File: src/rtl/scope_capture_ctrl.sv
// Oscilloscope capture sequencer: triggers, fills the back bank of a ping-pong line buffer
// and swaps banks on a vsync falling edge. Optional forced trigger under `AUTO_TRIG_EN.
module scope_capture_ctrl #(
  parameter int DATA_W       = 8,
  parameter int DEPTH        = 640,
  parameter int ADDR_W       = 10,
  parameter int AUTO_TIMEOUT = 100000
) (
  input  logic              clock,
  input  logic              reset,
  input  logic              run,
  input  logic              trig_slope,
  input  logic [DATA_W-1:0] trig_level,
  input  logic              sample_valid,
  input  logic [DATA_W-1:0] sample,
  input  logic              vga_vsync,
  output logic              wr_en,
  output logic [ADDR_W:0]   wr_addr,
  output logic [DATA_W-1:0] wr_data,
  output logic              disp_bank,
  output logic              capturing,
  output logic              frame_swapped
);

  typedef enum logic [1:0] {IDLE, ARM, CAPTURE, WAIT_VB} state_t;

  localparam logic [ADDR_W-1:0] LAST_IDX = ADDR_W'(DEPTH - 1);

  state_t              state, state_d;
  logic [ADDR_W-1:0]   idx, idx_d;
  logic                disp_bank_d;
  logic                swap_d;
  logic                wr_en_d;
  logic [ADDR_W:0]     wr_addr_d;
  logic [DATA_W-1:0]   prev_sample;
  logic                prev_valid, prev_valid_d;
  logic                vsync_p1;
  logic                vsync_fall;
  logic                enter_arm;
  logic                force_trig;
  logic                trig_hit;

  function automatic logic level_crossed(input logic              slope,
                                         input logic [DATA_W-1:0] prev,
                                         input logic [DATA_W-1:0] cur,
                                         input logic [DATA_W-1:0] lvl);
    if (slope) return (prev > lvl) && (cur <= lvl);
    else       return (prev < lvl) && (cur >= lvl);
  endfunction

`ifdef AUTO_TRIG_EN
  localparam int CNT_W = $clog2(AUTO_TIMEOUT + 1);
  localparam logic [CNT_W-1:0] CNT_LAST = CNT_W'(AUTO_TIMEOUT - 1);

  logic [CNT_W-1:0] arm_cnt;

  // Saturates at the last count so the forced trigger stays pending until a sample arrives.
  always_ff @(posedge clock) begin
    if (reset || enter_arm || state != ARM) arm_cnt <= '0;
    else if (arm_cnt != CNT_LAST)           arm_cnt <= arm_cnt + CNT_W'(1);
  end

  assign force_trig = (arm_cnt == CNT_LAST);
`else
  assign force_trig = 1'b0;
`endif

  assign vsync_fall = vsync_p1 & ~vga_vsync;
  assign trig_hit   = sample_valid &&
                      ((prev_valid && level_crossed(trig_slope, prev_sample, sample, trig_level)) ||
                       force_trig);
  assign capturing  = (state == CAPTURE);

  always_comb begin
    state_d     = state;
    idx_d       = idx;
    disp_bank_d = disp_bank;
    swap_d      = 1'b0;
    wr_en_d     = 1'b0;
    wr_addr_d   = {~disp_bank, idx};
    enter_arm   = 1'b0;
    case (state)
      IDLE: begin
        if (run) begin
          state_d   = ARM;
          enter_arm = 1'b1;
        end
      end
      ARM: begin
        if (!run) begin
          state_d = IDLE;
        end else if (trig_hit) begin
          wr_en_d   = 1'b1;
          wr_addr_d = {~disp_bank, {ADDR_W{1'b0}}};
          idx_d     = ADDR_W'(1);
          state_d   = (DEPTH == 1) ? WAIT_VB : CAPTURE;
        end
      end
      CAPTURE: begin
        if (sample_valid) begin
          wr_en_d = 1'b1;
          if (idx == LAST_IDX) state_d = WAIT_VB;
          else                 idx_d   = idx + ADDR_W'(1);
        end
      end
      WAIT_VB: begin
        if (vsync_fall) begin
          disp_bank_d = ~disp_bank;
          swap_d      = 1'b1;
          if (run) begin
            state_d   = ARM;
            enter_arm = 1'b1;
          end else begin
            state_d = IDLE;
          end
        end
      end
      default: state_d = IDLE;
    endcase
    // Fresh arming discards history so a trigger needs two new samples.
    if (enter_arm)         prev_valid_d = 1'b0;
    else if (sample_valid) prev_valid_d = 1'b1;
    else                   prev_valid_d = prev_valid;
  end

  // Registered write port and control state
  always_ff @(posedge clock) begin
    if (reset) begin
      state         <= IDLE;
      idx           <= '0;
      disp_bank     <= 1'b0;
      prev_sample   <= '0;
      prev_valid    <= 1'b0;
      vsync_p1      <= 1'b1;
      wr_en         <= 1'b0;
      wr_addr       <= '0;
      wr_data       <= '0;
      frame_swapped <= 1'b0;
    end else begin
      state         <= state_d;
      idx           <= idx_d;
      disp_bank     <= disp_bank_d;
      prev_valid    <= prev_valid_d;
      vsync_p1      <= vga_vsync;
      wr_en         <= wr_en_d;
      frame_swapped <= swap_d;
      if (sample_valid) prev_sample <= sample;
      if (wr_en_d) begin
        wr_addr <= wr_addr_d;
        wr_data <= sample;
      end
    end
  end

endmodule

File: config.mk
export PLATFORM = ihp-sg13g2
export DESIGN_NAME = scope_capture_ctrl
export DESIGN_NICKNAME = d
export VERILOG_FILES = /design/src/rtl/scope_capture_ctrl.sv
export SDC_FILE = /design/constraint.sdc
export NUM_CORES = 1
export LEC_CHECK = 0
export BUFFER_PORTS_ARGS = -buffer_cell sg13g2_buf_2
export CORE_AREA = 18 18 140 143
export CTS_BUF_LIST = sg13g2_buf_16
export DETAILED_ROUTE_END_ITERATION = 6
export DIE_AREA = 0 0 158 161
export PLACE_DENSITY = 0.54
export SYNTH_ARGS = -nofsm -noshare
export SYNTH_HDL_FRONTEND = slang
export SYNTH_SLANG_ARGS = --single-unit
File: constraint.sdc
create_clock -name clock -period 1.7 [get_ports clock]
set_input_delay 0 -clock clock [delete_from_list [all_inputs] [get_ports clock]]
set_output_delay 0 -clock clock [all_outputs]
set_load 0.01 [all_outputs]
* Word-level counts from Yosys, hierarchy flattened *
Index checks and enable logic that the tools add are counted.

storage, ports and cells
  register bits = 44

cells by class
  muxes and demuxes = 25
  bitwise operators = 4
  reductions and logical operators = 11
  $lt $le $gt $ge = 4
  equal/unequal tests = 12
  add/sub/neg operators = 1

operators by type and width
  cell                                           count
  2-to-1 mux 10 bit                              7
  one-hot mux 10 bit (2 select lines)            1
  2-to-1 mux 2 bit                               6
  != test 2 bit, second input constant           6
  adder 10 x 1 -> 10 bit, second input constant  1
  == test 10 bit, second input constant          1
  AND reduction 5 bit                            2
  >= comparator 8 bit                            1
  > comparator 8 bit                             1
  <= comparator 8 bit                            1
  less-than comparator 8 bit                     1
  2-to-1 mux 1 bit                               8
  one-hot mux 2 bit (4 select lines)             1
  == test 2 bit, second input constant           2
  logical AND 1 bit                              4
  one-hot mux 1 bit (2 select lines)             2
  OR reduction 2 bit                             2
  != test 3 bit, second input constant           1
  NOT 1 bit                                      3
  == test 2 x 1 -> 1 bit, second input constant  1
  zero test 2 bit                                1
  != test 2 x 1 -> 1 bit, second input constant  1
  AND reduction 2 bit                            1
  nonzero test 2 bit                             1
  bitwise AND 1 bit                              1

* Depth between registers and ports, before layout *
Gate-level depths: netlist (run 1).

  word-level depth = 8
  depth in mapped cells = 10

* Worst setup path after synthesis (run 1) *
OpenSTA, ideal clock, no wires.

  path type = reg2reg
  start point = register prev_sample[7]
  end point = register wr_addr[0]
  path slack = 0.320 ns
  required time = 1.577 ns
  period minus slack after synthesis = 1.380 ns
  stages on the path, launching flop included = 11
  arrival = 1.258 ns
  cell sequence = dfrbpq_1 > xnor2_1 > and4_1 > nand2_1 > a21oi_1 > nor4_2 > mux2_1 > buf_8 > o21ai_1 > buf_4 > a21oi_1

between the ends
  word-level cells in the longest chain between the ends = 8

ends and longest elaborated chain
  item                                                                            RTL line  source
  start, declared                                                                 35        logic [DATA_W-1:0] prev_sample;
  start signal, assigned                                                          147       if (sample_valid) prev_sample <= sample;
  less-than comparator 8 bit / > comparator 8 bit (equally long branches)         48, 47
  logical AND 1 bit (on tied branches)                                            48, 47
  2-to-1 mux 1 bit (*)                                                            47        if (slope) return (prev > lvl) && (cur <= lvl);
  logical AND 1 bit (*)                                                           70        ((prev_valid && level_crossed(trig_slope, prev_sample, sample, trig_level)) ||
  logical AND 1 bit (*)                                                           69        assign trig_hit = sample_valid &&
  2-to-1 mux 1 bit / 2-to-1 mux 10 bit (equally long branches)                    92        end else if (trig_hit) begin
  2-to-1 mux 1 bit / 2-to-1 mux 10 bit (equally long branches)                    90        if (!run) begin
  one-hot mux 1 bit (2 select lines) / 2-to-1 mux 10 bit (equally long branches)  82        case (state)
  end signal, assigned                                                            149       wr_addr <= wr_addr_d;
  end, declared                                                                   18        output logic [ADDR_W:0] wr_addr,

Every way passes the cells marked *; elsewhere a longest branch is shown, timed or not.
A chain may end at the register's enable or synchronous reset.

* Worst setup path after layout (run 1) *
  start point = register prev_sample[1]
  end point = register wr_data[5]

between the ends
  word-level cells in the longest chain between the ends = 8

ends and longest elaborated chain
  item                                                                     RTL line  source
  less-than comparator 8 bit / > comparator 8 bit (equally long branches)  48, 47
  logical AND 1 bit (on tied branches)                                     48, 47
  2-to-1 mux 1 bit (*)                                                     47
  logical AND 1 bit (*)                                                    70
  logical AND 1 bit (*)                                                    69
  2-to-1 mux 1 bit (*)                                                     92
  2-to-1 mux 1 bit (*)                                                     90
  one-hot mux 1 bit (2 select lines) (*)                                   82
  end signal, assigned                                                     150       wr_data <= sample;
  end, declared                                                            19        output logic [DATA_W-1:0] wr_data,

Marks and branches as above.

==> impl_metrics.prom, run 1 <==
# TYPE chip_impl_metric gauge
chip_impl_info{name="min_to",value="vsync_p1"} 1
chip_impl_metric{name="maximum_number_of_pins_on_one_net_before_global_route_repair",unit=""} 9
chip_impl_info{name="grt.busiest_layer",value="Metal2"} 1
chip_impl_metric{name="antennaDiodeCount",unit=""} 0
chip_impl_info{name="worst_hold_path_type",value="input port to register"} 1
chip_impl_metric{name="clkTransAtPathRegs",unit="ns"} 0.02
chip_impl_metric{name="routedWlPerCell",unit="microns"} 22.4
chip_impl_metric{name="drc_errors",unit=""} 0
chip_impl_metric{name="synthesized_flop_and_latch_total",unit=""} 44
chip_impl_metric{name="drt-pass1-iter-count",unit=""} 4
chip_impl_info{name="status",value="complete, no violations"} 1
chip_impl_metric{name="worst_slack",unit="ns"} 0.117
chip_impl_metric{name="max_cap_viol_count",unit=""} 0
chip_impl_metric{name="crit_arrival",unit="ns"} 1.61
chip_impl_metric{name="ys.warnings.count",unit=""} 1
chip_impl_metric{name="metal3RoutedLength",unit="microns"} 4470
chip_impl_metric{name="report.final.setup_viol",unit=""} 0
chip_impl_metric{name="finalPower",unit="mW"} 2.67
chip_impl_metric{name="grt_antenna_before_repair",unit=""} 0
chip_impl_info{name="mostFrequentLayoutCells",value="sg13g2_buf_2 (45), sg13g2_dfrbpq_1 (44), sg13g2_tiehi (44), sg13g2_a21oi_1 (43), sg13g2_nand2_1 (39)"} 1
chip_impl_metric{name="cp_max_fo",unit=""} 6
chip_impl_metric{name="die_w",unit="microns"} 158
chip_impl_metric{name="die-height",unit="microns"} 161
chip_impl_metric{name="route.final.wire_length",unit="microns"} 9350
chip_impl_metric{name="timing.final.hold_violations",unit=""} 0
chip_impl_metric{name="final_area",unit="sq um"} 5800
chip_impl_metric{name="period_needed",unit="ns"} 1.58
chip_impl_metric{name="powerDensity",unit="nW/um^2"} 460
chip_impl_info{name="unrepaired_setup_endpoints_after_global_routing",value="no"} 1
chip_impl_metric{name="r2r.worst_path.cells",unit=""} 9
chip_impl_info{name="timing.critical_path.from_type",value="register"} 1
chip_impl_metric{name="mappedNetlistArea",unit="sq um"} 4630
chip_impl_metric{name="grt_pass1_wl",unit="microns"} 15000
chip_impl_info{name="yosys.area.top_type",value="sg13g2_dfrbpq_1"} 1
chip_impl_info{name="r2r-start",value="prev_sample[1]"} 1
chip_impl_info{name="timing.rr.end",value="wr_data[5]"} 1
chip_impl_metric{name="grt.metal2_usage",unit="%"} 11.9
chip_impl_info{name="critical_path_class",value="register to register"} 1
chip_impl_metric{name="grtUsageTotal",unit="%"} 5.19
chip_impl_info{name="mostFrequentLayoutCell",value="sg13g2_buf_2"} 1
chip_impl_metric{name="filler_cell_count_in_the_final_layout",unit=""} 959
chip_impl_metric{name="grt-ovfl-total",unit=""} 0
chip_impl_metric{name="fraction_of_layout_cells_with_a_size_suffix_above_1",unit="%"} 13.6
chip_impl_info{name="cts_root_buf",value="sg13g2_buf_16"} 1
chip_impl_info{name="ys_top_cells_by_area",value="sg13g2_dfrbpq_1 (47%), sg13g2_a21oi_1 (8.6%), sg13g2_nand2_1 (6.1%), sg13g2_o21ai_1 (5.3%), sg13g2_nand2b_1 (3.9%)"} 1
chip_impl_metric{name="placed_cells_incl_taps",unit=""} 403
chip_impl_metric{name="cp_data_required_time",unit="ns"} 1.73
chip_impl_metric{name="reg2reg_slack",unit="ns"} 0.12
chip_impl_metric{name="global_route.usage.metal4",unit="%"} 0
chip_impl_metric{name="post-place-ws",unit="ns"} 0.0421
chip_impl_metric{name="min_delay_path_depth",unit=""} 2
chip_impl_metric{name="detail-route-antenna-nets",unit=""} 0
chip_impl_metric{name="clock_tree.htree_level_count",unit=""} 3
chip_impl_metric{name="ys_seq_area_share",unit="%"} 46.5
chip_impl_metric{name="vdd_drop_max",unit="mV"} 7.59
chip_impl_metric{name="detailed_route_iter0_violations",unit=""} 103
chip_impl_metric{name="metal4WireLength",unit="microns"} 132
chip_impl_info{name="min_from",value="vga_vsync"} 1
chip_impl_metric{name="post_drt_via_cell_ratio",unit=""} 5.55
chip_impl_metric{name="cts_made_buffers",unit=""} 9
chip_impl_metric{name="finalHoldWorstSlack",unit="ns"} 0.0158
chip_impl_metric{name="metal2Wirelength",unit="microns"} 4750
chip_impl_metric{name="design.final.nets",unit=""} 438
chip_impl_metric{name="grt_use_metal3",unit="%"} 9.09
chip_impl_metric{name="core.rowCount",unit=""} 32
chip_impl_metric{name="clock_sink_count",unit=""} 44
chip_impl_metric{name="core_occupancy_in_the_finished_layout",unit="%"} 39.5
chip_impl_metric{name="synth.distinct_cells",unit=""} 31
chip_impl_metric{name="dpl.hpwl",unit="microns"} 7470
chip_impl_metric{name="placeableCoreArea",unit="sq um"} 14700
chip_impl_info{name="synthFlopType",value="sg13g2_dfrbpq_1"} 1
chip_impl_metric{name="worst_pin_slew",unit="ns"} 0.306
chip_impl_metric{name="floorplan.initialDensity",unit="%"} 31.5
chip_impl_metric{name="clock.fmax",unit="MHz"} 632
chip_impl_metric{name="fin_max_slew_vios",unit=""} 0
chip_impl_metric{name="place_area",unit="sq um"} 5340
chip_impl_metric{name="port_buffers",unit=""} 44
chip_impl_metric{name="syn_inst",unit=""} 310
chip_impl_metric{name="leakagePower",unit="nW"} 576
chip_impl_metric{name="timing.slew.headroom",unit="%"} 87.8
chip_impl_metric{name="cts_max_path_buffers",unit=""} 2
chip_impl_metric{name="fin_tns_setup",unit="ns"} 0
chip_impl_metric{name="first_global_vias",unit=""} 2425
chip_impl_metric{name="average_instance_area_after_synthesis",unit="sq um"} 14.9
chip_impl_metric{name="tap_cells",unit=""} 0
chip_impl_metric{name="final-instance-count-excl-fill",unit=""} 418
chip_impl_metric{name="gp_congestion",unit=""} 0.552
chip_impl_metric{name="fin_crit_sh",unit="%"} 93.1
chip_impl_info{name="tritoncts",value="built"} 1
chip_impl_metric{name="final_skew",unit="ns"} 0.00380
chip_impl_metric{name="die-area",unit="sq um"} 25400
chip_impl_metric{name="via_count",unit=""} 2321
chip_impl_info{name="worstSetupEndpointType",value="register"} 1
chip_impl_metric{name="areaGrowthSynthToFinish",unit="%"} 25.3
chip_impl_metric{name="clk_latency_worst_skew_pair",unit="ns"} 0.16
chip_impl_metric{name="io-pin-count",unit=""} 45
chip_impl_metric{name="drv_fanout",unit=""} 0
chip_impl_metric{name="synth.top_cell.area_share",unit="%"} 46.5
==> synth_stat cells, types with 4 or more instances <==
cell type and count:
sg13g2_or2_1 4, sg13g2_a21oi_1 44, sg13g2_inv_1 15, sg13g2_nand2b_1 20, sg13g2_nor4_1 7, sg13g2_nor2b_1 19
sg13g2_and2_1 4, sg13g2_a22oi_1 5, sg13g2_dfrbpq_1 44, sg13g2_buf_1 9, sg13g2_nor3_1 9, sg13g2_nand3_1 12
sg13g2_xnor2_1 9, sg13g2_nand2_1 39, sg13g2_xor2_1 4, sg13g2_nor2_1 10, sg13g2_nand4_1 6, sg13g2_o21ai_1 27
==> cell type report <==
type,instances,area [sq um],area share [%]
Multi-Input combinational cell,235,2240,38.6
Sequential cell,44,2160,37.1
Timing Repair Buffer,67,577,9.94
Clock buffer,9,408,7.04
Tie cell,44,319,5.50
Inverter,15,81.6,1.41
Clock inverter,4,21.8,0.375
==> worst max-delay path, stage by stage, from the launching register on <==
cell and delay, ns:
sg13g2_dfrbpq_1 0.20, sg13g2_nor2b_1 0.07, sg13g2_o21ai_1 0.07, sg13g2_a21oi_1 0.12
sg13g2_a21oi_1 0.11, sg13g2_nor4_2 0.26, sg13g2_or3_1 0.24, sg13g2_buf_1 0.18
sg13g2_nand3_1 0.10, sg13g2_a21oi_1 0.09
==> routing by layer <==
| metal | part of all wire [%] | vias up |
|---|---|---|
| Metal5 | 0 | - |
| Metal4 | 1.4 | 0 |
| Metal3 | 48 | 25 |
| Metal2 | 51 | 1018 |
| Metal1 | - | 1278 |
==> worst max-delay path by stage <==
stage          slack, ns           start    endpoint
6_report            0.12  prev_sample[1]  wr_data[5]
5_1_grt            0.006  prev_sample[7]  wr_addr[3]
4_1_cts             0.12  prev_sample[7]  wr_addr[4]
3_5_place_dp        0.04   trig_level[7]      idx[9]
3_3_place_gp        0.05   trig_level[7]      idx[9]
2_1_floorplan       0.32  prev_sample[7]  wr_addr[0]
==> flip-flops by register name, indices dropped and copies added, names as in the netlist <==
name / count
wr_addr: 11
idx: 10
prev_sample: 8
wr_data: 8
state: 2
disp_bank: 1
frame_swapped: 1
prev_valid: 1
vsync_p1: 1
wr_en: 1
==> report_power, final <==
part	switching, mW	total (mW)	internal [mW]
sequential	0.00796	1.43	1.42
clock	0.329	1.10	0.775
combinational	0.0831	0.141	0.0581
total	0.420	2.67	2.25
==> logic make-up after synthesis <==
family | share of synthesized area (%)
xor+xnor | 4.07
buf+inv | 5.09
other cells | 0.157
flops | 46.5
compound gates | 16.5
mux | 0.392
simple gates | 27.2
==> what timing repair did <==
item                                    in CTS  in global routing
endpoints found under the setup margin       0                  8
resized for setup                            0                  1
hold endpoints to repair                     1                  0
hold buffers                                 1                  0
setup buffers                                0                  1
Power figures use the tool's default switching activity.
==> run 2: changes to the inputs <==
GPL_TIMING_DRIVEN = 0   (was not set)
==> impl_metrics.prom, run 2 (synthesis gave the netlist of run 1 again) <==
# TYPE chip_impl_metric gauge
chip_impl_metric{name="clk_latency_worst_skew_pair",unit="ns"} 0.16
chip_impl_metric{name="worst_pin_slew",unit="ns"} 0.280
chip_impl_metric{name="drt-pass1-iter-count",unit=""} 5
chip_impl_metric{name="grt_antenna_before_repair",unit=""} 0
chip_impl_metric{name="fin_max_slew_vios",unit=""} 0
chip_impl_metric{name="design.final.nets",unit=""} 449
chip_impl_metric{name="post_drt_via_cell_ratio",unit=""} 5.51
chip_impl_metric{name="critical_path_buf_inv_count",unit=""} 5
chip_impl_metric{name="finalPower",unit="mW"} 2.69
chip_impl_metric{name="final_area",unit="sq um"} 5970
chip_impl_metric{name="metal2Wirelength",unit="microns"} 5170
chip_impl_info{name="layout_top_registers",value="wr_addr x11, idx x10"} 1
chip_impl_metric{name="finalHoldWorstSlack",unit="ns"} 0.0200
chip_impl_metric{name="grt_pass1_wl",unit="microns"} 15400
chip_impl_metric{name="metal4WireLength",unit="microns"} 191
chip_impl_info{name="tritoncts",value="built"} 1
chip_impl_info{name="library_cell_appearing_most_often_on_the_critical_path",value="sg13g2_buf_4"} 1
chip_impl_metric{name="metal3RoutedLength",unit="microns"} 4370
chip_impl_metric{name="gp_congestion",unit=""} 0.547
chip_impl_info{name="mostFrequentLayoutCell",value="sg13g2_buf_2"} 1
chip_impl_metric{name="dpl.hpwl",unit="microns"} 7570
chip_impl_metric{name="port_buffers",unit=""} 43
chip_impl_info{name="timing.critical_path.from_type",value="register"} 1
chip_impl_info{name="mostFrequentLayoutCells",value="sg13g2_buf_2 (48), sg13g2_tiehi (44), sg13g2_a21oi_1 (43), sg13g2_dfrbpq_1 (43), sg13g2_nand2_1 (39)"} 1
chip_impl_metric{name="route.final.wire_length",unit="microns"} 9740
chip_impl_metric{name="leakagePower",unit="nW"} 566
chip_impl_metric{name="timing.final.hold_violations",unit=""} 0
chip_impl_info{name="worst_hold_path_type",value="input port to register"} 1
chip_impl_metric{name="clock_sink_count",unit=""} 44
chip_impl_info{name="critical_path_class",value="register to register"} 1
chip_impl_metric{name="die-height",unit="microns"} 161
chip_impl_metric{name="placed_cells_incl_taps",unit=""} 408
chip_impl_metric{name="fraction_of_layout_cells_with_a_size_suffix_above_1",unit="%"} 16.3
chip_impl_metric{name="areaGrowthSynthToFinish",unit="%"} 28.9
chip_impl_metric{name="max_cap_viol_count",unit=""} 0
chip_impl_metric{name="via_count",unit=""} 2364
chip_impl_metric{name="clock_tree.htree_level_count",unit=""} 3
chip_impl_info{name="max_flop_register",value="wr_addr"} 1
chip_impl_metric{name="tap_cells",unit=""} 0
chip_impl_metric{name="period_needed",unit="ns"} 1.61
chip_impl_info{name="route.top_layer_used",value="Metal5"} 1
chip_impl_metric{name="report.final.setup_viol",unit=""} 0
chip_impl_metric{name="timing.slew.headroom",unit="%"} 88.8
chip_impl_metric{name="drv_fanout",unit=""} 0
chip_impl_metric{name="maximum_number_of_pins_on_one_net_before_global_route_repair",unit=""} 9
chip_impl_metric{name="cp_max_stage_delay",unit="ns"} 0.21
chip_impl_metric{name="io-pin-count",unit=""} 45
chip_impl_metric{name="fin_crit_sh",unit="%"} 94.5
chip_impl_metric{name="detailed_route_iter0_violations",unit=""} 78
chip_impl_metric{name="antennaDiodeCount",unit=""} 0
chip_impl_metric{name="core.rowCount",unit=""} 32
chip_impl_metric{name="crit_arrival",unit="ns"} 1.65
chip_impl_metric{name="placeableCoreArea",unit="sq um"} 14700
chip_impl_metric{name="final_skew",unit="ns"} 0.00347
chip_impl_metric{name="largest_register_ff_count",unit=""} 11
chip_impl_metric{name="powerDensity",unit="nW/um^2"} 451
chip_impl_metric{name="cp_max_fo",unit=""} 8
chip_impl_metric{name="grtUsageTotal",unit="%"} 5.34
chip_impl_info{name="cts_root_buf",value="sg13g2_buf_16"} 1
chip_impl_metric{name="routedWlPerCell",unit="microns"} 22.7
chip_impl_metric{name="detail-route-antenna-nets",unit=""} 0
chip_impl_metric{name="place_area",unit="sq um"} 5420
chip_impl_metric{name="clock.fmax",unit="MHz"} 622
chip_impl_info{name="worst_path_dominant_cell_family",value="buffers and inverters"} 1
chip_impl_metric{name="grt-ovfl-total",unit=""} 0
chip_impl_metric{name="drc_errors",unit=""} 0
chip_impl_metric{name="vdd_drop_max",unit="mV"} 3.85
chip_impl_info{name="slowest_stage",value="sg13g2_mux2_1"} 1
chip_impl_info{name="status",value="complete, no violations"} 1
chip_impl_metric{name="cts_max_path_buffers",unit=""} 2
chip_impl_metric{name="floorplan.initialDensity",unit="%"} 31.5
chip_impl_metric{name="die-area",unit="sq um"} 25400
chip_impl_info{name="crit_chain",value="xnor2_1 -> buf_4 -> nand4_1 -> a21oi_1 -> nor4_2 -> mux2_1 -> buf_8 -> buf_4 -> o21ai_1 -> buf_4 -> buf_4 -> a21oi_1"} 1
chip_impl_metric{name="cts_made_buffers",unit=""} 9
chip_impl_metric{name="first_global_vias",unit=""} 2466
chip_impl_metric{name="clkTransAtPathRegs",unit="ns"} 0.02
chip_impl_metric{name="core_occupancy_in_the_finished_layout",unit="%"} 40.7
chip_impl_metric{name="cp_data_required_time",unit="ns"} 1.74
chip_impl_info{name="worstSetupEndpointType",value="register"} 1
chip_impl_metric{name="final-instance-count-excl-fill",unit=""} 429
chip_impl_metric{name="die_w",unit="microns"} 158
==> run 2: cell types whose count changed in the layout (fill, tap and decap cells not counted) <==
cell,change
sg13g2_nor4_1,-1
sg13g2_buf_2,+3
sg13g2_nor2_1,-1
sg13g2_buf_4,+5
sg13g2_buf_1,+1
sg13g2_nor4_2,+1
sg13g2_nor2_2,+1
sg13g2_buf_8,+2
sg13g2_dfrbpq_1,-1
sg13g2_dfrbpq_2,+1
==> run 2: worst register-to-register path, stage by stage, from the launching register on <==
cell             delay [ns]
sg13g2_dfrbpq_2        0.19
sg13g2_xnor2_1         0.13
sg13g2_buf_4           0.10
sg13g2_nand4_1         0.05
sg13g2_a21oi_1         0.08
sg13g2_nor4_2          0.18
sg13g2_mux2_1          0.21
sg13g2_buf_8           0.08
sg13g2_buf_4           0.09
sg13g2_o21ai_1         0.10
sg13g2_buf_4           0.12
sg13g2_buf_4           0.11
sg13g2_a21oi_1         0.04
==> run 2: layer usage <==
layer | track usage, % | vias to the layer above
Metal3 | 8.59 | 32
Metal5 | 0 | -
Metal4 | 0 | 2
Metal1 | - | 1303
Metal2 | 13.2 | 1027
==> run 2: final timing paths <==
| path | end | slack [ns] | from | depth (start not counted) |
|---|---|---|---|---|
| worst max-delay path | wr_addr[4] | 0.09 | prev_sample[7] | 12 |
| worst min-delay path | vsync_p1 | 0.02 | vga_vsync | 2 |
| worst max register to register | wr_addr[4] | 0.09 | prev_sample[7] | 12 |
| worst min register to register | wr_addr[0] | 0.29 | wr_addr[0] | 2 |
==> run 2: through the flow <==
stage | setup slack [ns] | TNS [ns]
5_1_grt | -0.0212 | -0.142
4_1_cts | 0.00510 | 0
2_1_floorplan | 0.320 | 0
3_5_place_dp | -0.270 | -2.86
6_report | 0.0933 | 0
3_3_place_gp | 0.115 | 0
==> run 2: final cells by class <==
class / instances / area [sq um]
multi-input combinational: 235 / 2250
clock inverter: 4 / 21.8
tie: 44 / 319
timing repair buffer: 63 / 577
fill: 967 / 8720
buffer: 15 / 154
inverter: 15 / 81.6
sequential: 44 / 2160
clock buffer: 9 / 408
==> run 2: power by group <==
part / total (mW) / internal, mW / switching, mW
Sequential: 1.43 / 1.42 / 0.00856
Combinational: 0.155 / 0.0682 / 0.0866
Clock: 1.11 / 0.775 / 0.336
Total: 2.69 / 2.26 / 0.431
==> run 2: repair_timing <==
item | CTS | global route
setup endpoints to repair | 14 | 20
setup buffers | 1 | 6
hold buffers | 1 | 0
resized for setup | 2 | 8
pin swaps | 2 | 6
endpoints found under the hold margin | 1 | 0
